**src/rtl/workload_sequencer.sv**
```systemverilog
// rtl/workload_sequencer.sv - single-workload read/write sequencer for an MMIO-started accelerator
//
// Purpose:
//   After an accepted START strobe, issues num_items cache-line read requests
//   from read_base, bounded to MAX_OUTSTANDING reads in flight. Datapath
//   results are passed straight through as write requests to write_base.
//   Read/write completions are counted. A one-cycle finish pulse marks the end
//   of the workload, whether it completed normally or stopped on a read error.
//
// Ports:
//   i_clk, i_rst                  clock, synchronous active-high reset
//   i_mmio_rstb                   soft reset, active-low, same effect as i_rst
//   i_start_pls                   one-cycle START strobe
//   i_read_base_addr              source base, latched on accepted start
//   i_write_base_addr             destination base, latched on accepted start
//   i_num_items_to_process        item count N, latched on accepted start
//   o_rd_req_valid/i_rd_req_ready read request handshake (addr, tag)
//   i_rd_rsp_valid, i_rd_rsp_err  read completion strobe and error flag
//   i_dp_result_valid/o_dp_result_ready  datapath result handshake
//   o_wr_req_valid/i_wr_req_ready write request handshake (addr, tag)
//   i_wr_rsp_valid                write completion strobe
//   o_num_reads_read_active       read completions this workload
//   o_num_reads_written_active    write completions this workload
//   o_busy                        high in RUN or DRAIN
//   o_finish                      one-cycle completion pulse
//   o_error                       sticky read-error flag, cleared on accepted start

module workload_sequencer #(
  parameter int ITEM_BYTES      = 128,
  parameter int MAX_OUTSTANDING = 16,
  parameter int TAG_W           = 8
) (
  input  logic             i_clk,
  input  logic             i_rst,
  input  logic             i_mmio_rstb,
  input  logic             i_start_pls,
  input  logic [63:0]      i_read_base_addr,
  input  logic [63:0]      i_write_base_addr,
  input  logic [31:0]      i_num_items_to_process,
  output logic             o_rd_req_valid,
  input  logic             i_rd_req_ready,
  output logic [63:0]      o_rd_req_addr,
  output logic [TAG_W-1:0] o_rd_req_tag,
  input  logic             i_rd_rsp_valid,
  input  logic             i_rd_rsp_err,
  input  logic             i_dp_result_valid,
  output logic             o_dp_result_ready,
  output logic             o_wr_req_valid,
  input  logic             i_wr_req_ready,
  output logic [63:0]      o_wr_req_addr,
  output logic [TAG_W-1:0] o_wr_req_tag,
  input  logic             i_wr_rsp_valid,
  output logic [31:0]      o_num_reads_read_active,
  output logic [31:0]      o_num_reads_written_active,
  output logic             o_busy,
  output logic             o_finish,
  output logic             o_error
);

  localparam int          ITEM_SHIFT = $clog2(ITEM_BYTES);
  localparam int          SLOT_W     = $clog2(MAX_OUTSTANDING);
  localparam logic [31:0] MAX_OUT    = 32'(MAX_OUTSTANDING);

  typedef enum logic [1:0] {
    S_IDLE  = 2'd0,
    S_RUN   = 2'd1,
    S_DRAIN = 2'd2,
    S_DONE  = 2'd3
  } state_t;

  state_t      r_state;
  state_t      w_next_state;

  logic [63:0] r_rd_base;
  logic [63:0] r_wr_base;
  logic [31:0] r_num_items;
  logic [31:0] r_rd_issued;
  logic [31:0] r_rd_done;
  logic [31:0] r_wr_issued;
  logic [31:0] r_wr_done;
  logic        r_error;
  logic        r_zero_finish;

  logic              w_rst;
  logic              w_busy;
  logic              w_rd_err;
  logic [31:0]       w_outstanding;
  logic              w_rd_valid;
  logic              w_rd_accept;
  logic              w_wr_accept;
  logic              w_start_ok;
  logic              w_start_zero;
  logic              w_last_read;
  logic [SLOT_W-1:0] w_rd_slot;

  // Either reset source clears everything and abandons the workload.
  assign w_rst = i_rst | ~i_mmio_rstb;

  assign w_busy       = (r_state == S_RUN) || (r_state == S_DRAIN);
  assign w_rd_err     = i_rd_rsp_valid & i_rd_rsp_err;
  assign w_start_ok   = (r_state == S_IDLE) && i_start_pls && (i_num_items_to_process != 32'd0);
  assign w_start_zero = (r_state == S_IDLE) && i_start_pls && (i_num_items_to_process == 32'd0);

  // Credit check uses registered counts only: a completion frees its credit
  // for the cycle after it arrives. A read error stops issue immediately.
  assign w_outstanding = r_rd_issued - r_rd_done;
  assign w_rd_valid    = (r_state == S_RUN) && (r_rd_issued < r_num_items) &&
                         (w_outstanding < MAX_OUT) && !w_rd_err;
  assign w_rd_accept   = w_rd_valid & i_rd_req_ready;
  assign w_last_read   = w_rd_accept && ((r_rd_issued + 32'd1) == r_num_items);

  // Results pass straight through to the write port while a workload is active.
  assign w_wr_accept = i_dp_result_valid & i_wr_req_ready & w_busy;

  // Addresses and tags derive from registered counters, so they stay stable
  // while a request is stalled.
  assign w_rd_slot = r_rd_issued[SLOT_W-1:0];

  assign o_rd_req_valid    = w_rd_valid;
  assign o_rd_req_addr     = r_rd_base + ({32'd0, r_rd_issued} << ITEM_SHIFT);
  assign o_rd_req_tag      = {1'b0, (TAG_W-1)'(w_rd_slot)};
  assign o_dp_result_ready = i_wr_req_ready & w_busy;
  assign o_wr_req_valid    = i_dp_result_valid & w_busy;
  assign o_wr_req_addr     = r_wr_base + ({32'd0, r_wr_issued} << ITEM_SHIFT);
  // Tag reads as zero when no workload is active so reset leaves every output at 0.
  assign o_wr_req_tag      = w_busy ? {1'b1, r_wr_issued[TAG_W-2:0]} : '0;

  assign o_num_reads_read_active    = r_rd_done;
  assign o_num_reads_written_active = r_wr_done;
  assign o_error                    = r_error;

  always_ff @(posedge i_clk) begin
    if (w_rst) begin
      r_state <= S_IDLE;
    end else begin
      r_state <= w_next_state;
    end
  end

  always_comb begin
    w_next_state = r_state;
    o_busy       = w_busy;
    // A zero-item start completes at once without ever leaving IDLE.
    o_finish     = (r_state == S_DONE) || r_zero_finish;
    case (r_state)
      S_IDLE: begin
        if (w_start_ok) begin
          w_next_state = S_RUN;
        end
      end
      S_RUN: begin
        if (w_rd_err) begin
          w_next_state = S_DONE;
        end else if (w_last_read) begin
          w_next_state = S_DRAIN;
        end
      end
      S_DRAIN: begin
        if (w_rd_err || (r_wr_done == r_num_items)) begin
          w_next_state = S_DONE;
        end
      end
      S_DONE: begin
        w_next_state = S_IDLE;
      end
      default: begin
        w_next_state = S_IDLE;
      end
    endcase
  end

  always_ff @(posedge i_clk) begin
    if (w_rst) begin
      r_rd_base     <= '0;
      r_wr_base     <= '0;
      r_num_items   <= '0;
      r_rd_issued   <= '0;
      r_rd_done     <= '0;
      r_wr_issued   <= '0;
      r_wr_done     <= '0;
      r_error       <= 1'b0;
      r_zero_finish <= 1'b0;
    end else begin
      r_zero_finish <= w_start_zero;
      if (w_start_ok) begin
        r_rd_base   <= i_read_base_addr;
        r_wr_base   <= i_write_base_addr;
        r_num_items <= i_num_items_to_process;
        r_rd_issued <= '0;
        r_rd_done   <= '0;
        r_wr_issued <= '0;
        r_wr_done   <= '0;
        r_error     <= 1'b0;
      end else begin
        if (w_rd_accept) begin
          r_rd_issued <= r_rd_issued + 32'd1;
        end
        if (w_wr_accept) begin
          r_wr_issued <= r_wr_issued + 32'd1;
        end
        // Completions outside RUN/DRAIN belong to no live workload.
        if (w_busy && i_rd_rsp_valid) begin
          r_rd_done <= r_rd_done + 32'd1;
        end
        if (w_busy && i_wr_rsp_valid) begin
          r_wr_done <= r_wr_done + 32'd1;
        end
        if (w_busy && w_rd_err) begin
          r_error <= 1'b1;
        end
      end
    end
  end

endmodule

```
**config.mk**
```make
export PLATFORM = asap7
export DESIGN_NAME = workload_sequencer
export DESIGN_NICKNAME = d
export VERILOG_FILES = /design/src/rtl/workload_sequencer.sv
export SDC_FILE = /design/constraint.sdc
export NUM_CORES = 1
export LEC_CHECK = 0
export BUFFER_PORTS_ARGS = -buffer_cell BUFx4_ASAP7_75t_R
export CORE_ASPECT_RATIO = 0.7
export CORE_MARGIN = 1
export CORE_UTILIZATION = 40
export CORNER = TC
export DETAILED_ROUTE_END_ITERATION = 6
export SLEW_MARGIN = 10
export SYNTH_ARGS = -nofsm -noshare
export SYNTH_HDL_FRONTEND = slang
export SYNTH_SLANG_ARGS = --single-unit
```
**constraint.sdc**
```tcl
# times in ps, capacitances in fF
create_clock -name i_clk -period 669 [get_ports i_clk]
set_input_delay 33.45 -clock i_clk [delete_from_list [all_inputs] [get_ports i_clk]]
set_output_delay 33.45 -clock i_clk [all_outputs]
set_load 2 [all_outputs]
```
Word level (Yosys, flattened, before mapping)

Index checks and enable logic that the tools add are counted.
Widths: inputs -> output; s select.

Flip-flop bits (word level): 292
Input port bits: 170
Output and inout bits: 214

Add/sub/neg operators: 7
Order comparisons: 2
Eq/ne operators: 8
Muxes and demuxes: 6
Bitwise operators: 8
Reductions and logical operators: 19

Operators with widths:

| kind                  | number |
|---|---|
| $add 32x1->32 const B | 4 |
| $add 64x39->64        | 2 |
| $eq 32x32->1          | 2 |
| $logic_not 32->1      | 1 |
| $lt 32x32->1          | 1 |
| $lt 32x5->1 const B   | 1 |
| $reduce_bool 32->1    | 1 |
| $sub 32x32->32        | 1 |
| $logic_and 1x1->1     | 10 |
| $mux 2                | 4 |
| $mux 8                | 1 |
| $pmux 2 s4            | 1 |
| $and 1x1->1           | 6 |
| $eq 2x2->1 const B    | 2 |
| $logic_or 1x1->1      | 3 |
| $ne 3x3->1 const B    | 1 |
| $reduce_and 3->1      | 1 |
| $eq 2x1->1 const B    | 1 |
| $logic_not 2->1       | 1 |
| $ne 2x1->1 const B    | 1 |
| $ne 2x2->1 const B    | 1 |
| $reduce_or 2->1       | 1 |
| $logic_not 1->1       | 1 |
| $not 1->1             | 1 |
| $or 1x1->1            | 1 |

Depth between registers and ports, before layout

Gate-level depths: netlist of the first run.

Depth after elaboration: 9
Mapped depth: 17

Worst setup path after synthesis of the first run

Ideal clock, no wire load.

Path kind: register to register
From: register r_state[0]
To: register r_wr_issued[31]
Data arrival time: 623.4 ps
Slack: 28.3 ps
Cell stages (with the launch flop): 14
Cells stage by stage: DFFHQNx1 > XNOR2x2 > OR5x1 > OR5x1 > OR5x1 > OR3x1 > BUFx3 > OR5x1 > OR3x1 > OR2x2 > OR3x1 > OR3x1 > XOR2x2 > AND2x2

Word-level cells in the longest chain between the ends: 4
Elaborated cells between the ends (all ways): 8
Classes of those cells: 2 x eq/ne; 1 x bitwise; 5 x reduce/logical

RTL lines:

| item                            | line | RTL |
|---|---|---|
| from (decl)                     | 71   | `state_t r_state;` |
| from (signal assigned)          | 136  | `r_state <= w_next_state;` |
| $logic_not 2->1                 | 101  | `assign w_start_ok = (r_state == S_IDLE) && i_start_pls && (i_num_items_to_process != 32'd0);` |
| $logic_and 1x1->1 (2 in series) | 101  |  |
| $reduce_or 2->1 (no line)       | n/a  |  |
| to (signal assigned)            | 199  | `r_wr_issued <= r_wr_issued + 32'd1;` |
| to (decl)                       | 79   | `logic [31:0] r_wr_issued;` |

Parallel ways exist; a longest one is shown, timed or not.
A chain may end at the register's enable or synchronous reset.

Worst setup path in the final report of the first run

From: register r_wr_base[7]
To: output port o_wr_req_addr[38]

Word-level cells in the longest chain between the ends: 1

RTL lines:

| item                   | line | RTL |
|---|---|---|
| from (decl)            | 75   | `logic [63:0] r_wr_base;` |
| from (signal assigned) | 187  | `r_wr_base <= i_write_base_addr;` |
| $add 64x39->64         | 124  | `assign o_wr_req_addr = r_wr_base + ({32'd0, r_wr_issued} << ITEM_SHIFT);` |
| to (decl)              | 50   | `output logic [63:0] o_wr_req_addr,` |

No other way between the ends.

==> out/metrics.yaml, run 1 <==
floorplanning:
  core-area_sq_um: 760
  die_x_microns: 35.2
  ioPinCount: 384
  initial_core_util_pct: 40.5
  dieHeight_microns: 25.2
  dieArea_sq_um: 887
  rows: 85
worst_setup_path:
  path_max_fanout: 4
  critPathRequiredTime_ps: 636
  cp.buffers_inverters: 2
  cp_cell_sequence: "NOR2x1 -> FAx1 -> INVx1 -> FAx1 -> MAJx2 -> MAJx2 -> AO22x2 -> OA21x2 -> OA21x2 -> AO32x1 -> OA21x2 -> OA211x2 -> OR2x2 -> OAI21x1 -> AO32x1 -> XOR2x2 -> BUFx6f"
  slowest_delay_ps: 59
  cpMostUsedCell: "OA21x2"
  cp-end-kind: "output pin"
  path_depth: 17
  r2r_cells: 13
  path_class: "reg -> out"
  ff2ff_setup_slack_ps: 41
  crit_arrival_ps: 623
  critical_path.top_delay_family: "compound AO/OA/AOI/OAI gates"
  critPathLaunchType: "register"
  critPathSlowestCell: "DFFHQNx1"
timing:
  finalSetupViolCount: 0
  timing.final.crit_period_ps: 656
  worst_slack_ps: 13.0
  fmax_ghz: 1.52
  fin_crit_sh_pct: 98.1
  holdWs_ps: 7.19
  rsz0062_at_grt: "true"
  tightest_slew_ps: 217
  slew_violations: 0
  tns_ps: 0
  fin_skew_ps: 9.45
  finalHoldViolCount: 0
  worst_slew_margin_rel_pct: 32.2
drt:
  postRouteWirelength_microns: 8520
  route.antenna.remaining_nets: 0
  post-route-drc-count: 0
  drt-initial-drc-count: 659
  vias: 25500
  via_per_inst: 7.71
  firstDrtPassIters: 6
  wl_per_cell_microns: 2.57
synth:
  synth.distinct_cells: 38
  ys_async_sr_fraction_pct: 0
  yosysTopAreaCell: "DFFHQNx1"
  synth_cells: 2459
  synth_top_area_share_pct: 27.7
  yosys_warnings: 1
  synth-main-ff-cell: "DFFHQNx1"
  avgSynthCellArea_sq_um: 0.125
  syn_area_sq_um: 308
  synth.area.top_cells: "DFFHQNx1 28%, XNOR2x2 9.1%, OA211x2 7.8%"
  ys_seq_area_share_pct: 27.7
  ys_seq_elements: 292
cts:
  cts_tree: "built"
  cts_buffer_depth: 3
  cts.sinks: 292
  insertion_delay_ps: 92
  h-tree-depth: 1
  numCtsBuffers: 19
  clockRootBuffer: "BUFx8"
  clkTransAtPathRegs_ps: 17
placed_design:
  dp_worst_setup_slack_ps: 44.5
  dp_hpwl_microns: 6490
  gp_congestion: 0.608
  port_buffers: 379
  postPlaceCellArea_sq_um: 343
grt:
  grt_first_pass_wirelength_microns: 12700
  grt_use_total_pct: 11.1
  grt_pass1_vias: 22600
  grt_overflow_total: 0
  grt_max_degree: 170
layout:
  final_common_cell: "BUFx4"
  final_nets: 3256
  fin_area_sq_um: 379
  antenna_cells: 0
  most-common-layout-cells: "367 x BUFx4, 326 x BUFx2, 290 x DFFHQNx1"
  final_util_pct: 49.9
  drive_above_1_share_pct: 55.6
  area_growth_pct: 23.2
hold_path:
  min_path_type: "in -> reg"
  min_path_cells: 4
status:
  status: "finished clean"
power_and_ir_drop:
  p_per_area_nw_per_um2: 3090
  leakage_nw: 416
  peakVddDrop_uv: 1580
flow_run:
  maxCapViolCount: 0
==> cell type report <==
type                       instances  area, sq um
sequential                       292         85.2
tie                                4        0.175
timing repair buffer             779         70.5
multi-input combinational       1810          202
inverter                         176         7.76
tap                              213         6.21
fill                            3828          380
clock inverter                     3        0.525
clock buffer                      30         6.98
==> metrics by stage <==
stage | cells | total power [mW]
final | 3307 | 1.17
after global routing | 3307 | 1.20
after CTS | 3283 | 1.18
after detailed placement | 2906 | 0.742
after global placement | 2906 | 0.742
after floorplan | 2462 | 0.684
==> logic make-up (layout without fill, tap and decap cells) <==
logic type | after synthesis | after routing | synth area share, %
adder cells (fa/ha/maj) | 89 | 89 | 3.89
other | 1 | 4 | 0.0142
XOR/XNOR | 310 | 310 | 16.1
buffers and inverters | 356 | 988 | 6.77
AND/OR/NAND/NOR | 871 | 871 | 25.8
AO/OA/AOI/OAI | 540 | 540 | 19.7
flip-flops | 292 | 292 | 27.7
==> cell usage after synthesis, types with 4 or more instances <==
| cell | n |
|---|---|
| NOR2x1 | 42 |
| AO32x1 | 12 |
| BUFx2 | 178 |
| OAI21x1 | 49 |
| NOR3x1 | 6 |
| MAJx2 | 85 |
| OR4x1 | 45 |
| OA211x2 | 206 |
| AOI21x1 | 15 |
| OR3x1 | 89 |
| XNOR2x2 | 175 |
| AND3x1 | 134 |
| AOI22x1 | 8 |
| OR5x1 | 25 |
| OA21x2 | 62 |
| NAND2x1 | 266 |
| AND4x1 | 29 |
| AO22x1 | 17 |
| OR2x2 | 83 |
| AND5x1 | 13 |
| OA22x2 | 6 |
| AO21x1 | 133 |
| AND2x2 | 131 |
| NAND3x1 | 8 |
| DFFHQNx1 | 292 |
| OA31x2 | 4 |
| XOR2x2 | 135 |
| INVx1 | 176 |
| FAx1 | 4 |
| AO221x1 | 14 |
==> report_power, final <==
part,internal (mW),switching [mW],leakage (nW)
logic,0.125,0.0814,340
clock network,0.216,0.197,11.0
registers,0.535,0.0196,64.6
total,0.875,0.298,416
==> flip-flops by register name, indices dropped and copies added, names as in the netlist <==
name                        count
o_error                         1
r_num_items                    32
r_wr_issued                    32
r_rd_issued                    32
r_rd_base                      64
r_state                         2
r_zero_finish                   1
o_num_reads_written_active     32
r_wr_base                      64
o_num_reads_read_active        32
==> worst paths after layout <==
path,start,endpoint
worst max-delay path,r_wr_base[7],o_wr_req_addr[38]
worst min-delay path,i_wr_rsp_valid,o_num_reads_written_active[0]
worst max register to register,r_wr_issued[0],r_wr_issued[31]
worst min register to register,r_wr_issued[2],r_wr_issued[2]
==> tightest hold or removal path: cells and delay by family <==
family / cells / cell delay [ps]
buf+inv: 2 / 40
simple gates: 1 / 16
compound gates: 1 / 20
==> repair_timing <==
item                                   CTS  global route
cloned                                   0             0
endpoints found under the hold margin  163             5
hold buffers                           318             5
setup endpoints to repair               27            25
pin swaps                               35            55
setup buffers                           26            17
resized for setup                       19            11
==> routing by layer <==
layer	track usage (%)	vias to the layer above	wire [microns]
M7	0	-	0
M6	0	0	0
M5	2.00	2	269
M4	3.72	289	904
M3	20.3	1517	3720
M2	28.3	14000	3620
M1	-	9701	-
(Power assumes the default switching activity.)
==> run 2: changes to the inputs <==
Settings changed: REMOVE_ABC_BUFFERS from default to 1.
==> run 2 against run 1 <==
Compared with the run above:
- die area is the same
- core utilization grew 0.26 points
- wire length shrank 2.1%
- count of clock-buffer cells in the layout shrank 4
- final cell count is essentially flat
- sequential share of layout area shrank 0.10 points
- critical endpoint unchanged
- largest cell class unchanged
- largest power group unchanged
==> out/metrics.yaml, run 2 (synthesis gave the netlist of run 1 again) <==
cts:
  numCtsBuffers: 19  # unchanged
  clockRootBuffer: "BUFx8"
  insertion_delay_ps: 94  # +3 ps
  cts_buffer_depth: 3  # unchanged
  clkTransAtPathRegs_ps: 21  # +4 ps
  cts.sinks: 292  # unchanged
  cts_tree: "built"
  h-tree-depth: 1  # unchanged
timing:
  fin_crit_sh_pct: 98.7  # +0.68 points
  tightest_slew_ps: 234  # +16.8 ps
  rsz0062_at_grt: "true"
  worst_slew_margin_rel_pct: 26.9  # -5.3 points
  fin_skew_ps: 10.5  # +1.07 ps
  worst_slack_ps: 8.46  # -4.55 ps
  finalHoldViolCount: 0  # unchanged
  fmax_ghz: 1.51  # -0.69%
  timing.final.crit_period_ps: 661  # +4.55 ps
  slew_violations: 0  # unchanged
  finalSetupViolCount: 0  # unchanged
floorplanning:
  die_x_microns: 35.2  # unchanged
  dieArea_sq_um: 887  # unchanged
  ioPinCount: 384  # unchanged
  dieHeight_microns: 25.2  # unchanged
  initial_core_util_pct: 40.5  # unchanged
  rows: 85  # unchanged
  core-area_sq_um: 760  # unchanged
worst_setup_path:
  r2r_cells: 13  # unchanged
  path_max_fanout: 4  # unchanged
  slowest_delay_ps: 58  # about the same
  critPathSlowestCell: "DFFHQNx1"
  critPathLaunchType: "register"
  cpMostUsedCell: "OA21x2"
  setup.worst_path.start: "r_wr_base[7]"
  r2r-start: "r_wr_issued[0]"
  r2r-end: "r_wr_issued[31]"
  critPathRequiredTime_ps: 636  # about the same
  cp_cell_sequence: "NOR2x1 -> FAx1 -> INVx1 -> FAx1 -> MAJx2 -> MAJx2 -> AO22x2 -> OA21x2 -> OA21x2 -> AO32x1 -> OA21x2 -> OA211x2 -> OR2x2 -> OAI21x1 -> AO32x1 -> XOR2x2 -> BUFx6f"
  path_class: "reg -> out"
  crit_arrival_ps: 627  # +5 ps
  cp-end-kind: "output pin"
  ff2ff_setup_slack_ps: 36  # -5 ps
placed_design:
  dp_worst_setup_slack_ps: 45.4  # +0.934 ps
  postPlaceCellArea_sq_um: 343  # +0.12%
  port_buffers: 379  # unchanged
  gp_congestion: 0.597  # -1.9%
  dp_hpwl_microns: 6420  # -1.1%
drt:
  post-route-drc-count: 0  # unchanged
  top_layer: "M6"
  vias: 25400  # -0.21%
  wl_m4_microns: 736  # -19%
  m2_length_microns: 3680  # +1.7%
  drt-initial-drc-count: 487  # -26%
  via_per_inst: 7.69  # -0.27%
  firstDrtPassIters: 4  # -2
  postRouteWirelength_microns: 8340  # -2.1%
  wl_per_cell_microns: 2.52  # -2.1%
  route.antenna.remaining_nets: 0  # unchanged
  m3RoutedLength_microns: 3560  # -4.2%
grt:
  grt_overflow_total: 0  # unchanged
  grt_max_degree: 113  # -34%
  grt_pass1_vias: 22900  # +1.6%
  grt_first_pass_wirelength_microns: 12400  # -1.7%
  grt_use_total_pct: 10.9  # -0.26 points
flow_run:
  maxCapViolCount: 0  # unchanged
layout:
  fill_cells: 3789  # -1.0%
  area_growth_pct: 23.9
  top_regs: "r_rd_base (64), r_wr_base (64)"
  final_common_cell: "BUFx4"
  fin_area_sq_um: 381  # +0.51%
  final_nets: 3257  # +0.031%
  antenna_cells: 0  # unchanged
  most-common-layout-cells: "365 x BUFx4, 328 x BUFx2, 287 x DFFHQNx1"
  drive_above_1_share_pct: 55.7  # +0.093 points
power_and_ir_drop:
  leakage_nw: 418  # +0.60%
  peakVddDrop_uv: 2170  # +37%
  p_per_area_nw_per_um2: 3220  # +4.1%
hold_path:
  min_path_cells: 4  # unchanged
  holdPathEnd: "o_error"
  min_path_type: "in -> reg"
  hp-start: "i_rd_rsp_err"
status:
  status: "finished clean"
[run 2: report_power, final]
part / internal, mW / switching [mW] / total [mW] / leakage (nW)
Combinational: 0.126 / 0.0802 / 0.206 / 340
Sequential: 0.534 / 0.0203 / 0.554 / 64.8
Clock: 0.258 / 0.211 / 0.468 / 13.4
[run 2: through the flow]
stage | total power [mW] | util [%] | cells | hold slack [ps] | setup TNS, ps
detailed placement | 0.743 | 45.2 | 2910 | 71.8 | 0
finish | 1.23 | 50.2 | 3309 | 8.23 | 0
global route | 1.26 | 50.2 | 3309 | 4.73 | -40.3
global placement | 0.742 | 45.2 | 2910 | 70.4 | 0
CTS | 1.23 | 49.9 | 3295 | 1.38 | 0
floorplan | 0.705 | - | 2282 | 52.9 | -206473
[run 2: final cells by class]
cell class	instances	area, sq um	area share [%]
clock buffer	26	7.80	2.05
timing repair buffer	780	70.6	18.5
sequential	292	85.2	22.3
tap	213	6.21	1.63
multi-input combinational	1810	202	53.0
tie	4	0.175	0.0459
clock inverter	8	1.55	0.405
inverter	176	7.77	2.04
[run 2: metal layers]
metal	up-vias	track usage [%]
M1	9703	-
M2	14000	28.3
M3	1467	19.4
M4	317	2.83
M5	2	2.68
M6	0	0
M7	-	0
[run 2: worst max path at each step]
stage,endpoint,slack [ps],depth (start not counted)
finish,o_wr_req_addr[38],8,17
global route,o_rd_req_addr[38],-10,17
CTS,o_rd_req_addr[51],0.1,15
detailed placement,o_rd_req_addr[51],45,15
global placement,o_rd_req_addr[51],52,15
floorplan,o_num_reads_read_active[0],-815,6
[run 2: worst max-delay path, delay by kind of cell (launching register included)]
kind / cells / cell delay, ps
AOI/OAI and AO/OA: 8 / 231
xor gates and xnor gates: 1 / 30
adders and majority gates: 4 / 123
buffers and inverters: 2 / 39
DFF: 1 / 58
and+or+nand+nor: 2 / 48
[run 2: what timing repair did]
action | CTS | global route
hold buffers | 326 | 1
pin swaps | 32 | 40
setup buffers | 25 | 11
cloned | 0 | 0
gates resized for setup | 15 | 25
setup endpoints to repair | 26 | 19
endpoints found under the hold margin | 163 | 1
==> run 3: changes to the inputs <==
Clock period 669 ps to 792 ps, I/O delays scaled along.
==> run 3 against run 2 <==
Compared with the run above:
- clock power shrank 18%
- critical endpoint is now o_rd_req_addr[51]
- global-route usage shrank 0.061 points
- die area is the same
- register-to-register slack gained 67 ps
- total power shrank 17%
- count of clock-buffer cells in the layout grew 3
- critical path depth shrank 2
==> out/metrics.yaml, run 3 (synthesis gave the netlist of run 1 again) <==
status:
  status: "finished clean"
timing:
  tightest_slew_ps: 306  # +72.0 ps
  timing.final.crit_period_ps: 763
  worst_slew_margin_rel_pct: 4.39  # -23 points
  fmax_ghz: 1.31
  fin_skew_ps: 10.0  # -0.505 ps
  fin_crit_sh_pct: 96.3
  rsz0062_at_grt: "false"
  finalHoldViolCount: 0  # unchanged
  slew_violations: 0  # unchanged
  finalSetupViolCount: 0  # unchanged
drt:
  firstDrtPassIters: 4  # unchanged
  m3RoutedLength_microns: 3530  # -1.0%
  via_per_inst: 7.71  # +0.27%
  route.antenna.remaining_nets: 0  # unchanged
  m2_length_microns: 3690  # +0.16%
  postRouteWirelength_microns: 8280  # -0.65%
  post-route-drc-count: 0  # unchanged
  wl_m4_microns: 746  # +1.4%
  drt-initial-drc-count: 617  # +27%
  wl_per_cell_microns: 2.55  # +1.4%
  vias: 25000  # -1.7%
worst_setup_path:
  crit_arrival_ps: 723  # +96 ps
  cpMostUsedCell: "OR3x1"
  cp_cell_sequence: "NOR2x1 -> FAx1 -> MAJx2 -> MAJx2 -> OA211x2 -> OR3x1 -> AO31x2 -> AO21x1 -> OA21x2 -> OR3x1 -> OR4x1 -> OR3x1 -> OR3x1 -> XOR2x2 -> BUFx4"
  critPathRequiredTime_ps: 752  # +117 ps
  slowest_delay_ps: 86  # +28 ps
  critPathSlowestCell: "DFFHQNx2"
  cp-end-kind: "output pin"
  path_class: "reg -> out"
  critPathLaunchType: "register"
  path_max_fanout: 10  # +6
layout:
  final_nets: 3192  # -2.0%
  final_common_cell: "BUFx4"
  most-common-layout-cells: "379 x BUFx4, 320 x BUFx2, 291 x DFFHQNx1"
  fill_cells: 3857  # +1.8%
  multiInputGateArea_sq_um: 202  # -0.11%
  final_util_pct: 49.2  # -0.96 points
  fin_area_sq_um: 374  # -1.9%
  area_growth_pct: 21.5
  register_area_sq_um: 85.2  # about the same
  antenna_cells: 0  # unchanged
  drive_above_1_share_pct: 54.2  # -1.4 points
  top_regs: "r_rd_base (64), r_wr_base (64)"
floorplanning:
  dieHeight_microns: 25.2  # unchanged
  die_x_microns: 35.2  # unchanged
  dieArea_sq_um: 887  # unchanged
  core-area_sq_um: 760  # unchanged
  ioPinCount: 384  # unchanged
  rows: 85  # unchanged
  initial_core_util_pct: 40.5  # unchanged
cts:
  cts.sinks: 292  # unchanged
  cts_buffer_depth: 3  # unchanged
  h-tree-depth: 1  # unchanged
  clkTransAtPathRegs_ps: 18  # -3 ps
  insertion_delay_ps: 94  # about the same
  numCtsBuffers: 19  # unchanged
  clockRootBuffer: "BUFx8"
  cts_post_setup_buffers_inserted: 0  # -100%
  cts_tree: "built"
placed_design:
  gp_congestion: 0.604  # +1.3%
  dp_hpwl_microns: 6430  # +0.24%
  port_buffers: 379  # unchanged
  postPlaceCellArea_sq_um: 341  # -0.58%
grt:
  grt_first_pass_wirelength_microns: 12400  # -0.75%
  grt_pass1_vias: 22500  # -1.9%
  grt_max_degree: 126  # +12%
  grt_overflow_total: 0  # unchanged
  grt_use_total_pct: 10.8  # -0.061 points
power_and_ir_drop:
  peakVddDrop_uv: 2090  # -3.9%
  fin_total_pwr_mw: 1.02  # -17%
  p_per_area_nw_per_um2: 2740  # -15%
  leakage_nw: 403  # -3.7%
hold_path:
  min_path_type: "in -> reg"
flow_run:
  maxCapViolCount: 0  # unchanged
run 3: cell types whose count changed in the layout (fill, tap and decap cells not counted), sizes merged:
cell,change
BUF,-62
CKINVDC,-3
INV,-1
run 3: power breakdown:
part	switching [mW]	internal (mW)
clock	0.168	0.215
combinational	0.0669	0.105
sequential	0.0172	0.451
run 3: critical path: cells and delay by family (launching register included):
family          cells  cell delay (ps)
simple gates        6              256
compound gates      4              118
fa+ha+maj           3              102
flops               1               86
xor+xnor            1               36
buf+inv             1               24
run 3: path summary, 6_finish.rpt:
check                                    endpoint  depth (start not counted)  slack (ps)                 startpoint
worst max-delay path            o_rd_req_addr[51]                         15          29             r_rd_issued[0]
worst min-delay path               r_num_items[5]                          3           7  i_num_items_to_process[5]
worst max register to register    r_wr_issued[31]                         12         103                 r_state[1]
worst min register to register     r_wr_issued[2]                          2          72             r_wr_issued[1]
run 3: stage by stage:
step	worst slack [ps]	instances	setup TNS, ps	hold WS, ps
global placement	112	2888	0	70.1
floorplan	-699	2282	-172586	59.0
CTS	16.0	3237	0	0.188
detailed placement	109	2888	0	70.7
finish	29.4	3243	0	6.59
global route	7.53	3243	0	0.311
run 3: what timing repair did:
item | in CTS | in global routing
hold buffers | 316 | 4
setup endpoints to repair | 0 | 1
endpoints found under the hold margin | 163 | 4
resized for setup | 0 | 2
run 3: metal layers:
metal  share of wire (%)  vias up  track usage [%]
M1                     -     9574                -
M2                    45    13600             28.7
M3                    43     1498             18.9
M4                   9.0      321             2.88
M5                   3.9        0             2.51
M6                     0        0                0
M7                     0        -                0
run 3: cell type report:
cell class	count	area share (%)
clock inverter	4	0.0974
timing repair buffer	715	17.3
tap	213	1.66
clock buffer	29	2.14
tie	4	0.0468
multi-input combinational	1810	54.0
inverter	176	2.06
sequential	292	22.8
